===== config.mk =====
export PLATFORM = asap7
export DESIGN_NAME = toggle_rx_ack_flat
export DESIGN_NICKNAME = d
export VERILOG_FILES = /design/src/rtl/toggle_rx_ack_if.sv /design/src/rtl/toggle_rx_ack.sv /design/src/flat_wrapper.sv
export SDC_FILE = /design/constraint.sdc
export NUM_CORES = 1
export LEC_CHECK = 0
export BUFFER_PORTS_ARGS = -buffer_cell BUFx4_ASAP7_75t_R
export CORE_AREA = 1 1 5.1 5.3
export CORNER = TC
export CTS_BUF_LIST = BUFx4_ASAP7_75t_R
export DETAILED_ROUTE_END_ITERATION = 6
export DIE_AREA = 0 0 6.1 6.3
export PLACE_DENSITY = 0.69
export SLEW_MARGIN = 0
export SYNTH_ARGS = -nofsm -noshare
export SYNTH_HDL_FRONTEND = slang
export SYNTH_SLANG_ARGS = --single-unit

===== constraint.sdc =====
# times in ps, capacitances in fF
create_clock -name clk_b -period 340 [get_ports clk_b]
set_clock_uncertainty 20 [all_clocks]
set_input_delay 34 -clock clk_b [delete_from_list [all_inputs] [get_ports clk_b]]
set_output_delay 34 -clock clk_b [all_outputs]
set_load 0.5 [all_outputs]

===== src/rtl/toggle_rx_ack_if.sv =====
// Handshake bundle for toggle_rx_ack.
//   req_tgl   : toggle level from the sender domain (one event per transition)
//   evt_valid : at least one event is pending
//   evt_ready : consumer accepts one event when high together with evt_valid
//   ack_tgl   : toggle returned to the sender, flips once per accepted event
//   pend_cnt  : number of pending events
//   ovf       : sticky overflow flag
//   ovf_clr   : synchronous clear of ovf
// Modports: slave = receiver block, master = sender/consumer environment.
interface toggle_rx_ack_if #(
  parameter int unsigned CNT_W = 4
) ();
  logic             req_tgl;
  logic             evt_valid;
  logic             evt_ready;
  logic             ack_tgl;
  logic [CNT_W-1:0] pend_cnt;
  logic             ovf;
  logic             ovf_clr;

  modport master (
    output req_tgl,
    output evt_ready,
    output ovf_clr,
    input  evt_valid,
    input  ack_tgl,
    input  pend_cnt,
    input  ovf
  );

  modport slave (
    input  req_tgl,
    input  evt_ready,
    input  ovf_clr,
    output evt_valid,
    output ack_tgl,
    output pend_cnt,
    output ovf
  );
endinterface


===== src/rtl/toggle_rx_ack.sv =====
// Toggle-event receiver: synchronises an asynchronous request toggle into clk_b, counts
// pending events, presents them on a valid/ready handshake and returns an acknowledge toggle.
// Ports:
//   clk_b    : clock, all flops on its rising edge
//   rst_b_n  : asynchronous active-low reset
//   bus      : toggle_rx_ack_if.slave (req_tgl, evt_ready, ovf_clr in; evt_valid, ack_tgl,
//              pend_cnt, ovf out)
// Optional feature: define TOGGLE_RX_OVF_DET_EN to build the sticky overflow detector;
// otherwise ovf is tied low and ovf_clr is ignored (pend_cnt still saturates).
module toggle_rx_ack #(
  parameter int unsigned SYNC_SIZE = 3,
  parameter int unsigned CNT_W     = 4
) (
  input logic             clk_b,
  input logic             rst_b_n,
  toggle_rx_ack_if.slave  bus
);

  typedef enum logic [0:0] {StIdle, StDeliver} state_e;

  localparam logic [CNT_W-1:0] CntMax = {CNT_W{1'b1}};
  localparam logic [CNT_W-1:0] CntOne = CNT_W'(1);

  logic [SYNC_SIZE-1:0] sync_q, sync_d;
  logic                 hist_q, hist_d;
  logic [CNT_W-1:0]     cnt_q, cnt_d;
  logic                 ack_q, ack_d;
  state_e               state_q, state_d;

  logic evt_edge;
  logic accept;
  logic drop;

  assign evt_edge = sync_q[SYNC_SIZE-1] ^ hist_q;
  assign accept   = (state_q == StDeliver) & bus.evt_ready;
  // An edge arriving while saturated and not offset by an accept is lost.
  assign drop     = evt_edge & ~accept & (cnt_q == CntMax);

  always_comb begin
    sync_d  = {sync_q[SYNC_SIZE-2:0], bus.req_tgl};
    hist_d  = sync_q[SYNC_SIZE-1];
    cnt_d   = cnt_q;
    ack_d   = ack_q ^ accept;
    state_d = state_q;

    // Edge and accept together cancel out: count unchanged.
    if (evt_edge && !accept && !drop) begin
      cnt_d = cnt_q + CntOne;
    end else if (accept && !evt_edge) begin
      cnt_d = cnt_q - CntOne;
    end

    unique case (state_q)
      StIdle: begin
        if (evt_edge) state_d = StDeliver;
      end
      StDeliver: begin
        if ((cnt_q == CntOne) && accept && !evt_edge) state_d = StIdle;
      end
      default: state_d = StIdle;
    endcase
  end

  always_ff @(posedge clk_b or negedge rst_b_n) begin
    if (!rst_b_n) begin
      sync_q  <= '0;
      hist_q  <= 1'b0;
      cnt_q   <= '0;
      ack_q   <= 1'b0;
      state_q <= StIdle;
    end else begin
      sync_q  <= sync_d;
      hist_q  <= hist_d;
      cnt_q   <= cnt_d;
      ack_q   <= ack_d;
      state_q <= state_d;
    end
  end

`ifdef TOGGLE_RX_OVF_DET_EN
  logic ovf_q, ovf_d;

  // A drop wins over a simultaneous clear so no overflow is ever missed.
  always_comb begin
    ovf_d = ovf_q;
    if (drop) begin
      ovf_d = 1'b1;
    end else if (bus.ovf_clr) begin
      ovf_d = 1'b0;
    end
  end

  always_ff @(posedge clk_b or negedge rst_b_n) begin
    if (!rst_b_n) begin
      ovf_q <= 1'b0;
    end else begin
      ovf_q <= ovf_d;
    end
  end

  assign bus.ovf = ovf_q;
`else
  logic unused_ovf;
  assign unused_ovf = bus.ovf_clr ^ drop;
  assign bus.ovf    = 1'b0;
`endif

  assign bus.evt_valid = (state_q == StDeliver);
  assign bus.ack_tgl   = ack_q;
  assign bus.pend_cnt  = cnt_q;

endmodule


===== src/flat_wrapper.sv =====
// flat-port wrapper written by rule: the top's interface ports become plain ports
module toggle_rx_ack_flat 
#(
  parameter int unsigned SYNC_SIZE = 3,
  parameter int unsigned CNT_W     = 4
)
  (clk_b, rst_b_n, bus_req_tgl, bus_evt_ready, bus_ovf_clr, bus_evt_valid, bus_ack_tgl, bus_pend_cnt, bus_ovf);
  toggle_rx_ack_if #(.CNT_W(CNT_W)) bus_i ();
  input logic clk_b;
  input logic rst_b_n;
  input wire logic [$bits(bus_i.req_tgl)-1:0] bus_req_tgl;
  input wire logic [$bits(bus_i.evt_ready)-1:0] bus_evt_ready;
  input wire logic [$bits(bus_i.ovf_clr)-1:0] bus_ovf_clr;
  output wire logic [$bits(bus_i.evt_valid)-1:0] bus_evt_valid;
  output wire logic [$bits(bus_i.ack_tgl)-1:0] bus_ack_tgl;
  output wire logic [$bits(bus_i.pend_cnt)-1:0] bus_pend_cnt;
  output wire logic [$bits(bus_i.ovf)-1:0] bus_ovf;
  assign bus_i.req_tgl = bus_req_tgl;
  assign bus_i.evt_ready = bus_evt_ready;
  assign bus_i.ovf_clr = bus_ovf_clr;
  assign bus_evt_valid = bus_i.evt_valid;
  assign bus_ack_tgl = bus_i.ack_tgl;
  assign bus_pend_cnt = bus_i.pend_cnt;
  assign bus_ovf = bus_i.ovf;
  toggle_rx_ack #(.SYNC_SIZE(SYNC_SIZE), .CNT_W(CNT_W)) u_core (.clk_b(clk_b), .rst_b_n(rst_b_n), .bus(bus_i));
endmodule

==> results of run 1 <==
==> synthesized netlist by cell type, types with 2 or more instances <==
master	count
AND2x2	2
BUFx2	2
INVx1	8
AO21x1	2
AND3x1	2
OA21x2	2
AOI211x1	3
OR3x1	2
OR2x2	3
DFFASRHQNx1	10
==> placed cells by master, fill, tap and decap left out, drive strengths merged <==
master / n
INV: 10
BUF: 16
OA21: 2
XNOR2: 2
AND4: 1
AOI21: 1
AO221: 1
AO21: 3
AND3: 2
OAI21: 1
AOI221: 1
NOR2: 1
OR2: 3
TIEHI: 10
AOI211: 3
NAND2: 1
OR3: 2
TIELO: 1
DFFASRHQN: 10
AND2: 2
==> layer usage <==
layer	GRT usage, %	part of all wire (%)	up-vias
M7	0	0	-
M6	0	0	0
M5	4.35	7.2	0
M4	1.61	5.6	9
M3	8.62	49	26
M2	9.57	37	292
M1	-	-	193
==> metrics by stage <==
stage | util [%] | hold WS [ps]
final | 61.9 | 2.11
after detailed placement | 57.9 | 17.5
after global placement | 57.9 | 17.3
after CTS | 61.9 | 1.66
after global routing | 61.9 | 1.91
after floorplan | - | -7.16
==> cell type report <==
class / count / share of cell area (%)
inverters: 9 / 4.02
clock buffers: 3 / 3.02
well taps: 30 / 8.62
clock inverters: 1 / 0.575
tie cells: 11 / 4.74
multi-input cells: 26 / 29.7
repair buffers: 13 / 11.9
flip-flops and latches: 10 / 37.4
==> sequential cells by signal (all words and copies together) (netlist names) <==
name	flops
u_core.bus.ack_tgl	1
u_core.sync_q	3
u_core.bus.pend_cnt	4
u_core.hist_q	1
u_core.bus.evt_valid	1
==> tightest hold or removal path, stage by stage <==
cell	delay, ps
BUFx2	13
BUFx4	21
BUFx2	32
==> path summary, 6_finish.rpt <==
path / start / end / slack (ps) / cells after the start
worst min register to register: u_core.sync_q[0]$_DFF_PN0_ / u_core.sync_q[1]$_DFF_PN0_ / 28 / 1
worst max-delay path: u_core.sync_q[2]$_DFF_PN0_ / u_core.bus.pend_cnt[2]$_DFFE_PN0P_ / 99 / 4
max in group asynchronous: rst_b_n / u_core.bus.pend_cnt[3]$_DFFE_PN0P_ / 284 / 3
worst min-delay path: rst_b_n / u_core.hist_q$_DFF_PN0_ / 2 / 3
min in group clk_b: bus_req_tgl / u_core.sync_q[0]$_DFF_PN0_ / 9 / 3
worst max register to register: u_core.sync_q[2]$_DFF_PN0_ / u_core.bus.pend_cnt[2]$_DFFE_PN0P_ / 99 / 4
==> report_power, final <==
group	total, W	leakage (nW)	switching [W]	internal, W
Sequential	0.0000543	1.87	0.0000118	0.0000426
Combinational	0.0000504	4.18	0.0000182	0.0000322
Clock	0.0000293	0.409	0.0000127	0.0000165
==> cell families (layout without fill, tap and decap cells) <==
group,Yosys count,count (layout),share of synthesized area (%)
AOI/OAI and AO/OA,12,12,21.5
xor gates and xnor gates,2,2,4.50
buffers and inverters,11,26,7.44
DFF,10,10,50.9
other,2,11,1.17
and+or+nand+nor,12,12,14.5
==> results.md, run 1 <==
- Status: finished clean
- Max_slew headroom: 78.8%
- DP Area: 9.49 um2
- Post-route ant nets: 0
- Final Cycle Share: 71.0%
- M3 routed WL: 61 um
- Syn Inst Count: 49
- Post-CTS Setup Inserts: 0
- Hold-fix buffers at CTS: 4
- Grt total ovfl: 0
- Final-layout fill cell count: 102
- Seq/Total Area, Yosys: 50.9%
- Reg area: 3.79 um2
- Synth warn: 1
- Initial Utilization: 45.4%
- Clk slew on worst S/H paths: 15 ps
- CTS tree: built
- CTS buffer count: 3
- CP max stage cell: DFFASRHQNx1
- Post-Layout Inst Area: 10.1 um2
- Area grow syn2layout: 36.2%
- Mean area per synthesized cell: 0.152 um2
- Worst path bufs/invs: 0
- Post-synth top area cell: DFFASRHQNx1
- CP endpoint kind: register
- WL per Instance: 1.21 um
- Worst Path Required: 352 ps
- Vias in the first global route: 522
- DRC errors left: 0
- Multi-input logic area: 3.02 um2
- Mapped cell area: 7.45 um2
- Final GP Congestion: 0.465
- Die width: 6.10 um
- CP Class: register to register
- Clk sinks: 10
- Final cell count without fillers: 103
- Fraction of layout instances using a drive strength above 1: 39.7%
- Routed vias/inst: 5.05
- Worst EP arrival: 254 ps
- Synthesized flop and latch total: 10
- Final setup fails: 0
- Maximum VDD drop: 3.64 mV
- Number of port buffers: 9
- Wl on M2: 46 um
- Pre-CTS setup slack: 100 ps
- Worst-Margin Slew: 67.9 ps
- Die ar.: 38.4 um2
- Cts repair resizes: 0
- Post-Route WL: 125 um
- Clock buffer depth: 2
- First-pass GRT wire length: 221 um
- Nets: 79
- I/O pin count: 12
- Crit path max fanout: 6
- Core box area: 16.4 um2
- Rows: 15
- Max Cap Viol: 0
- M4 routed WL: 7 um
- Cell Chain, Critical Path: XNOR2x1 -> AND4x2 -> AO21x1 -> AO21x2
- Synth area leaders: DFFASRHQNx1, AOI211x1, INVx1
- Synth Flop Type: DFFASRHQNx1
- TNS Setup: 0 ps
- First-pass DRT Iterations: 2
- HP Class: input pin to async pin
- Netlist cell types: 23
- 1st-iter DRT viols: 4
- Leakage: 6.46 nW
- Critical path's largest stage delay: 67 ps
- Dpl cells: 95
- GRT Total Usage: 4.86%
- Antenna diodes: 0
- Post-synth ARST share: 100%
- Final Max Slew Viols: 0
- Crit path max-delay family: flip-flops
- RSZ-0062 raised after global routing: false
- Hold Fails Final Rpt: 0
- Area share of the largest cell type after synthesis: 50.9%
- Worst setup margin: 98.6 ps
- CTS root buffer: BUFx4
- CTS H-tree lvls: 1
- Largest net degree at the start of global routing: 11
- Worst-Skew Late Latency: 48 ps
- PwrDens: 13200 nW/um2
- Die Y: 6.30 um
- Post-layout min period: 241 ps
- Fmax: 4.14 GHz
- Total power: 0.000134 W
- DP Wirelength: 92.9 um
- Critical Path Start Type: register
- Routed via count: 520
Note: power is estimated with default switching activity, not from simulation.
==> inputs of run 2 (changes only) <==
--- a/config.mk
+++ b/config.mk
@@ -5,13 +5,14 @@
 export SDC_FILE = /design/constraint.sdc
 export NUM_CORES = 1
 export LEC_CHECK = 0
+export ABC_AREA = 1
 export BUFFER_PORTS_ARGS = -buffer_cell BUFx4_ASAP7_75t_R
-export CORE_AREA = 1 1 5.1 5.3
+export CORE_MARGIN = 1
+export CORE_UTILIZATION = 51
 export CORNER = TC
 export CTS_BUF_LIST = BUFx4_ASAP7_75t_R
 export DETAILED_ROUTE_END_ITERATION = 6
-export DIE_AREA = 0 0 6.1 6.3
-export PLACE_DENSITY = 0.69
+export PLACE_DENSITY = 0.78
 export SLEW_MARGIN = 0
 export SYNTH_ARGS = -nofsm -noshare
 export SYNTH_HDL_FRONTEND = slang
==> constraint.sdc (replaced) <==
# times in ps, capacitances in fF
create_clock -name clk_b -period 205 [get_ports clk_b]
set_clock_uncertainty 20 [all_clocks]
set_input_delay 20.5 -clock clk_b [delete_from_list [all_inputs] [get_ports clk_b]]
set_output_delay 20.5 -clock clk_b [all_outputs]
set_load 0.5 [all_outputs]
==> results.md, run 2 <==
- Status: complete, but fails checks
- Failing checks: negative setup slack
- Synth warn: 1 (unchanged)
- Core box area: 16.8 um2 (+2.7%)
- Synth area leaders: DFFASRHQNx1, XOR2x2, OAI21x1
- PwrDens: 28700 nW/um2 (+120%)
- Most common cell after layout, fill and taps aside: BUFx3
- Largest net degree at the start of global routing: 11 (unchanged)
- Crit path to: u_core.bus.pend_cnt[2]$_DFFE_PN0P_
- Final-layout fill cell count: 79 (-23%)
- Critical path origin: u_core.sync_q[2]$_DFF_PN0_
- Worst-Skew Late Latency: 49 ps (about the same)
- WP depth: 6 (+2)
- First-pass DRT Iterations: 2 (unchanged)
- CP max stage cell: DFFASRHQNx1
- Post-Route WL: 154 um (+23%)
- Routed vias/inst: 4.73 (-6.4%)
- Area grow syn2layout: 58.8%
- Mapped cell area: 8.98 um2 (+21%)
- Worst path bufs/invs: 1 (+1)
- Worst setup margin: -23.6 ps (-122 ps)
- Clk slew on worst S/H paths: 17 ps (about the same)
- Syn Inst Count: 59 (+20%)
- Dpl cells: 118 (+24%)
- Cell Chain, Critical Path: XNOR2x2 -> NAND2x2 -> OAI21x1 -> INVx1 -> NAND2x1 -> NAND2x1
- Worst EP arrival: 240 ps (-14 ps)
- Clk sinks: 10 (unchanged)
- Leakage: 11.3 nW (+75%)
- R2R depth: 6 (+2)
- Fmax: 4.37 GHz (+5.6%)
- RSZ-0062 raised after global routing: true
- Final Max Slew Viols: 0 (unchanged)
- R2R Path Start: u_core.sync_q[2]$_DFF_PN0_
- Die width: 6.20 um (+1.6%)
- Nets: 112 (+42%)
- Mean area per synthesized cell: 0.152 um2 (+0.12%)
- Most frequent cells in the layout: BUFx3, DFFASRHQNx1, TIEHIx1, BUFx4, BUFx6f
- Initial Utilization: 53.3% (+7.9 points)
- Post-synth ARST share: 100% (unchanged)
- Clock buffer depth: 2 (unchanged)
- Die ar.: 38.4 um2 (-0.10%)
- CTS buffer count: 3 (unchanged)
- Netlist cell types: 20 (-13%)
- DP Wirelength: 111 um (+19%)
- CP endpoint kind: register
- Critical Path Start Type: register
- Area share of the largest cell type after synthesis: 42.2% (-8.7 points)
- Hold Fails Final Rpt: 0 (unchanged)
- Crit path max fanout: 5 (-1)
- CTS tree: built
- Multi-input logic area: 4.49 um2 (+49%)
- Reg area: 3.79 um2 (unchanged)
- Synthesized flop and latch total: 10 (unchanged)
- Largest register FFs: 4 (unchanged)
- Maximum VDD drop: 11.2 mV (+210%)
- Final core occ: 84.7% (+23 points)
- Number of port buffers: 9 (unchanged)
- Synth Flop Type: DFFASRHQNx1
- Final setup fails: 7 (+7)
- I/O pin count: 12 (unchanged)
- CTS root buffer: BUFx4
- First-pass GRT wire length: 265 um (+20%)
- Post-synth top area cell: DFFASRHQNx1
- Post-route ant nets: 0 (unchanged)
- Post-layout min period: 229 ps (-12.8 ps)
- Rows: 15 (unchanged)
- CP Class: register to register
- Flop-to-flop setup slack: -24 ps (-122 ps)
- M4 routed WL: 19 um (+170%)
- DRC errors left: 0 (unchanged)
- Crit path max-delay family: flip-flops
- GRT Total Usage: 6.03% (+1.2 points)
- Antenna diodes: 0 (unchanged)
- Top-count cell post-synth: DFFASRHQNx1
- Grt total ovfl: 0 (unchanged)
- Fraction of layout instances using a drive strength above 1: 57.5% (+18 points)
- M3 routed WL: 72 um (+18%)
- Max Cap Viol: 0 (unchanged)
- 1st-iter DRT viols: 13 (+9)
- Routed via count: 643 (+24%)
- Critical path's most frequent cell: NAND2x1
- WL per Instance: 1.13 um (-6.7%)
- Max_slew headroom: 84.4% (+5.7 points)
- Worst-Margin Slew: 49.9 ps (-18.1 ps)
- Critical path's largest stage delay: 67 ps (about the same)
- Vias in the first global route: 658 (+26%)
- Worst Path Required: 216 ps (-136 ps)
- Reg-to-Reg End: u_core.bus.pend_cnt[2]$_DFFE_PN0P_
- Post-synth top cells: DFFASRHQNx1, INVx1, XOR2x2, NAND2x1, NOR2x1
- Wl on M2: 57 um (+24%)
- Final Cycle Share: 112% (+41 points)
- Die Y: 6.20 um (-1.7%)
- Final GP Congestion: 0.506 (+8.7%)
- Seq/Total Area, Yosys: 42.2% (-8.7 points)
- Final cell count without fillers: 136 (+32%)
- HP Class: input pin to async pin
- CTS H-tree lvls: 1 (unchanged)
-- run 2: changes by cell type after synthesis, sizes merged, moves of 2 or more --
cell	before	now
XOR2	0	7
NAND3	0	2
AND3	2	0
AND2	2	0
OA21	2	0
AOI211	3	0
NAND2	1	8
OR2	3	0
NOR2	1	7
INV	9	11
AOI21	1	3
OAI21	1	4
OR3	2	0
AO21	3	0
-- run 2: cell families after synthesis --
kind of cell | after synthesis | synth area share [%]
AND/OR/NAND/NOR | 19 | 24.5
buffers and inverters | 13 | 8.93
flip-flops | 10 | 42.2
XOR/XNOR | 8 | 14.3
AO/OA/AOI/OAI | 7 | 9.09
other | 2 | 0.974
-- run 2: per-stage QoR --
stage / power (W) / hold slack [ps] / setup TNS, ps / cell area [um2] / setup slack, ps
after floorplan: 0.000232 / -20.7 / -120 / 9.37 / -35.9
after global placement: 0.000295 / 4.00 / -78.4 / 12.1 / -22.0
after detailed placement: 0.000296 / 4.00 / -86.8 / 12.1 / -24.5
after CTS: 0.000381 / 4.04 / -138 / 13.7 / -23.4
after global routing: 0.000423 / 4.54 / -154 / 14.3 / -31.1
final: 0.000409 / 3.07 / -118 / 14.3 / -23.6
-- run 2: final cells by class --
type | count | area share, %
multi-input combinational | 34 | 31.5
sequential | 10 | 26.6
timing repair buffer | 36 | 25.3
tap | 30 | 6.13
inverter | 11 | 4.60
tie | 11 | 3.37
clock buffer | 3 | 2.15
clock inverter | 1 | 0.409
-- run 2: worst min-delay path by stage --
stage,startpoint,endpoint,cells after the start
after global routing,rst_b_n,u_core.bus.pend_cnt[3]$_DFFE_PN0P_,4
final,rst_b_n,u_core.bus.pend_cnt[1]$_DFFE_PN0P_,4
after floorplan,rst_b_n,u_core.bus.ack_tgl$_DFF_PN0_,0
after detailed placement,rst_b_n,u_core.bus.evt_valid$_DFF_PN0_,1
after global placement,rst_b_n,u_core.bus.ack_tgl$_DFF_PN0_,1
after CTS,rst_b_n,u_core.bus.pend_cnt[3]$_DFFE_PN0P_,4
-- run 2: power breakdown --
| group | internal [W] | switching (W) | total, W |
|---|---|---|---|
| clock | 0.0000275 | 0.0000222 | 0.0000496 |
| sequential | 0.0000759 | 0.0000163 | 0.0000922 |
| combinational | 0.000156 | 0.000111 | 0.000267 |
| total | 0.000259 | 0.000150 | 0.000409 |
-- run 2: worst register-to-register path: stages, from the launching register on --
cell	delay, ps
DFFASRHQNx1	67
XNOR2x2	45
NAND2x2	16
OAI21x1	24
INVx1	18
NAND2x1	12
NAND2x1	10
-- run 2: repair_timing --
action                                 in CTS  in global routing
pin swaps                                   8                  4
setup endpoints to repair                   8                  8
setup buffers                               6                  3
endpoints found under the hold margin      11                  0
hold buffers                                6                  0
gates cloned                                0                  0
resized for setup                           9                  8
-- run 2: metal layers --
layer | up-vias | GRT usage (%) | share of wire (%)
M7 | - | 0 | 0
M6 | 0 | 0 | 0
M5 | 0 | 3.00 | 3.2
M4 | 11 | 3.28 | 12
M3 | 32 | 11.2 | 47
M2 | 344 | 12.4 | 37
M1 | 256 | - | -
==> inputs of run 3 (changes only) <==
--- a/config.mk
+++ b/config.mk
@@ -7,12 +7,14 @@
 export LEC_CHECK = 0
 export ABC_AREA = 1
 export BUFFER_PORTS_ARGS = -buffer_cell BUFx4_ASAP7_75t_R
+export CAP_MARGIN = 20
 export CORE_MARGIN = 1
-export CORE_UTILIZATION = 51
+export CORE_UTILIZATION = 55
 export CORNER = TC
 export CTS_BUF_LIST = BUFx4_ASAP7_75t_R
 export DETAILED_ROUTE_END_ITERATION = 6
-export PLACE_DENSITY = 0.78
+export MAX_ROUTING_LAYER = M5
+export PLACE_DENSITY = 0.8
 export SLEW_MARGIN = 0
 export SYNTH_ARGS = -nofsm -noshare
 export SYNTH_HDL_FRONTEND = slang
==> constraint.sdc (replaced) <==
# times in ps, capacitances in fF
create_clock -name clk_b -period 285 [get_ports clk_b]
set_clock_uncertainty 20 [all_clocks]
set_input_delay 28.5 -clock clk_b [delete_from_list [all_inputs] [get_ports clk_b]]
set_output_delay 28.5 -clock clk_b [all_outputs]
set_load 0.5 [all_outputs]
==> results.md, run 3 (synthesis results as in run 2) <==
- Fmax: 4.07 GHz (-7.0%)
- Final setup fails: 0 (-7)
- Post-layout min period: 246 ps (+17.2 ps)
- RSZ-0062 raised after global routing: false
- First-pass DRT Iterations: 1 (-1)
- Most frequent cells in the layout: BUFx4, DFFASRHQNx1, TIEHIx1, INVx1, XOR2x2
- Vias in the first global route: 528 (-20%)
- R2R Path Start: u_core.sync_q[2]$_DFF_PN0_
- Antenna diodes: 0 (unchanged)
- Crit path max-delay family: flip-flops
- Hold Fails Final Rpt: 0 (unchanged)
- Die Y: 6.04 um (-2.5%)
- DRC errors left: 0 (unchanged)
- Crit path max fanout: 5 (unchanged)
- R2R depth: 6 (unchanged)
- Largest register FFs: 4 (unchanged)
- Max_slew headroom: 78.9% (-5.6 points)
- Fraction of layout instances using a drive strength above 1: 41.2% (-16 points)
- Worst Path Required: 294 ps (+77 ps)
- Number of port buffers: 9 (unchanged)
- HP Class: input pin to register
- Post-route ant nets: 0 (unchanged)
- Dpl cells: 105 (-11%)
- CP endpoint kind: register
- Leakage: 7.73 nW (-32%)
- Worst-Margin Slew: 67.6 ps (+17.8 ps)
- Die width: 6.04 um (-2.5%)
- Grt total ovfl: 0 (unchanged)
- Maximum VDD drop: 5.64 mV (-50%)
- DP Wirelength: 109 um (-1.7%)
- Critical path's largest stage delay: 67 ps (about the same)
- TNS Setup: 0 ps (+118 ps)
- Critical Path Start Type: register
- Hold_sp: bus_req_tgl
- Critical path's most frequent cell: NAND2x1
- WL per Instance: 1.07 um (-5.4%)
- PwrDens: 19200 nW/um2 (-33%)
- CTS buffer count: 3 (unchanged)
- CTS root buffer: BUFx4
- Cell Chain, Critical Path: XNOR2x2 -> NAND2x2 -> OAI21x1 -> INVx1 -> NAND2x1 -> NAND2x1
- Worst EP arrival: 255 ps (+15 ps)
- Clk sinks: 10 (unchanged)
- CP max stage cell: DFFASRHQNx1
- GRT Total Usage: 6.40% (+0.37 points)
- Routed vias/inst: 4.96 (+4.8%)
- Core box area: 15.1 um2 (-10%)
- Worst path bufs/invs: 1 (unchanged)
- Status: finished clean
- Clk slew on worst S/H paths: 14 ps (-3 ps)
- Clock buffer depth: 2 (unchanged)
- Area grow syn2layout: 30.7%
- Final Max Slew Viols: 0 (unchanged)
- Reg-to-Reg End: u_core.bus.pend_cnt[2]$_DFFE_PN0P_
- Min-Delay Path Depth: 3
- CP Class: register to register
- Die ar.: 36.5 um2 (-5.0%)
- 1st-iter DRT viols: 0 (-13)
- Flop-to-flop setup slack: 39 ps (+63 ps)
- Final GP Congestion: 0.510 (+0.93%)
- Post-Route WL: 121 um (-21%)
- Final cell count without fillers: 113 (-17%)
- Final Cycle Share: 86.3% (-25 points)
- Routed via count: 560 (-13%)
- Initial Utilization: 59.5% (+6.1 points)
- M3 routed WL: 64 um (-11%)
- Most common cell after layout, fill and taps aside: BUFx4
- Max Cap Viol: 0 (unchanged)
- CTS tree: built
- Nets: 92 (-18%)
- Worst-Skew Late Latency: 46 ps (-2 ps)
- Rows: 14 (-1)
- Hold EP: u_core.sync_q[0]$_DFF_PN0_
- I/O pin count: 12 (unchanged)
- CTS H-tree lvls: 1 (unchanged)
- M4 routed WL: 8 um (-58%)
- Wl on M2: 46 um (-19%)
- Largest net degree at the start of global routing: 11 (unchanged)
- Post-CTS Setup Inserts: 0 (-6)
- First-pass GRT wire length: 214 um (-19%)
## run 3: cell count changes in the layout (fill, tap and decap cells not counted), moves of 2 or more
cell / before / now
BUFx4: 8 / 12
INVx2: 3 / 1
BUFx6f: 8 / 0
INVx3: 3 / 1
INVx1: 5 / 8
BUFx3: 17 / 2
## run 3: final cells by class
class / count / area, um2
Multi-Input combinational cell: 34 / 4.30
Sequential cell: 10 / 3.79
Fill cell: 85 / 3.37
Timing Repair Buffer: 16 / 1.46
Tap cell: 28 / 0.816
Inverter: 11 / 0.583
Tie cell: 11 / 0.481
Clock buffer: 3 / 0.306
## run 3: stage by stage
stage | setup WS (ps) | util [%] | instance area (um2) | hold WS, ps | power (W)
5_1_grt | 30.1 | 77.7 | 11.7 | 3.82 | 0.000234
3_3_place_gp | 41.4 | 73.3 | 11.1 | 11.4 | 0.000193
4_1_cts | 39.2 | 77.7 | 11.7 | 4.92 | 0.000227
6_report | 39.2 | 77.7 | 11.7 | 5.32 | 0.000225
3_5_place_dp | 39.5 | 73.3 | 11.1 | 11.8 | 0.000195
2_1_floorplan | 44.1 | - | 9.37 | -12.7 | 0.000167
## run 3: worst max path at each step
stage | end | slack (ps) | cells after the start | startpoint
after floorplan | u_core.bus.pend_cnt[2]$_DFFE_PN0P_ | 44 | 6 | u_core.bus.pend_cnt[0]$_DFFE_PN0P_
after global placement | u_core.bus.pend_cnt[2]$_DFFE_PN0P_ | 41 | 6 | u_core.sync_q[2]$_DFF_PN0_
after detailed placement | u_core.bus.pend_cnt[2]$_DFFE_PN0P_ | 40 | 6 | u_core.sync_q[2]$_DFF_PN0_
after CTS | u_core.bus.pend_cnt[2]$_DFFE_PN0P_ | 39 | 6 | u_core.sync_q[2]$_DFF_PN0_
after global routing | u_core.bus.pend_cnt[2]$_DFFE_PN0P_ | 30 | 6 | u_core.sync_q[2]$_DFF_PN0_
final | u_core.bus.pend_cnt[2]$_DFFE_PN0P_ | 39 | 6 | u_core.sync_q[2]$_DFF_PN0_
## run 3: per-layer routing
metal	global-route usage [%]	vias to the layer above	part of all wire, %
M2	9.28	319	38
M5	0.859	0	0.83
M4	2.98	6	6.6
M1	-	216	-
M3	10.7	19	53
M7	-	-	0
M6	-	0	0
## run 3: tightest hold or removal path, delay by kind of cell
| family | cells | cell delay, ps |
|---|---|---|
| buffers and inverters | 3 | 56 |
## run 3: repair_timing
| action | 4_1_cts | 5_1_grt |
|---|---|---|
| endpoints found under the hold margin | 11 | 0 |
| gates resized for setup | 0 | 0 |
| setup endpoints to repair | 0 | 0 |
| hold buffers | 5 | 0 |
## run 3: where the power goes
group | switching, W | total [W] | internal (W)
combinational | 0.0000581 | 0.000124 | 0.0000660
clock | 0.0000122 | 0.0000311 | 0.0000189
sequential | 0.0000152 | 0.0000699 | 0.0000547
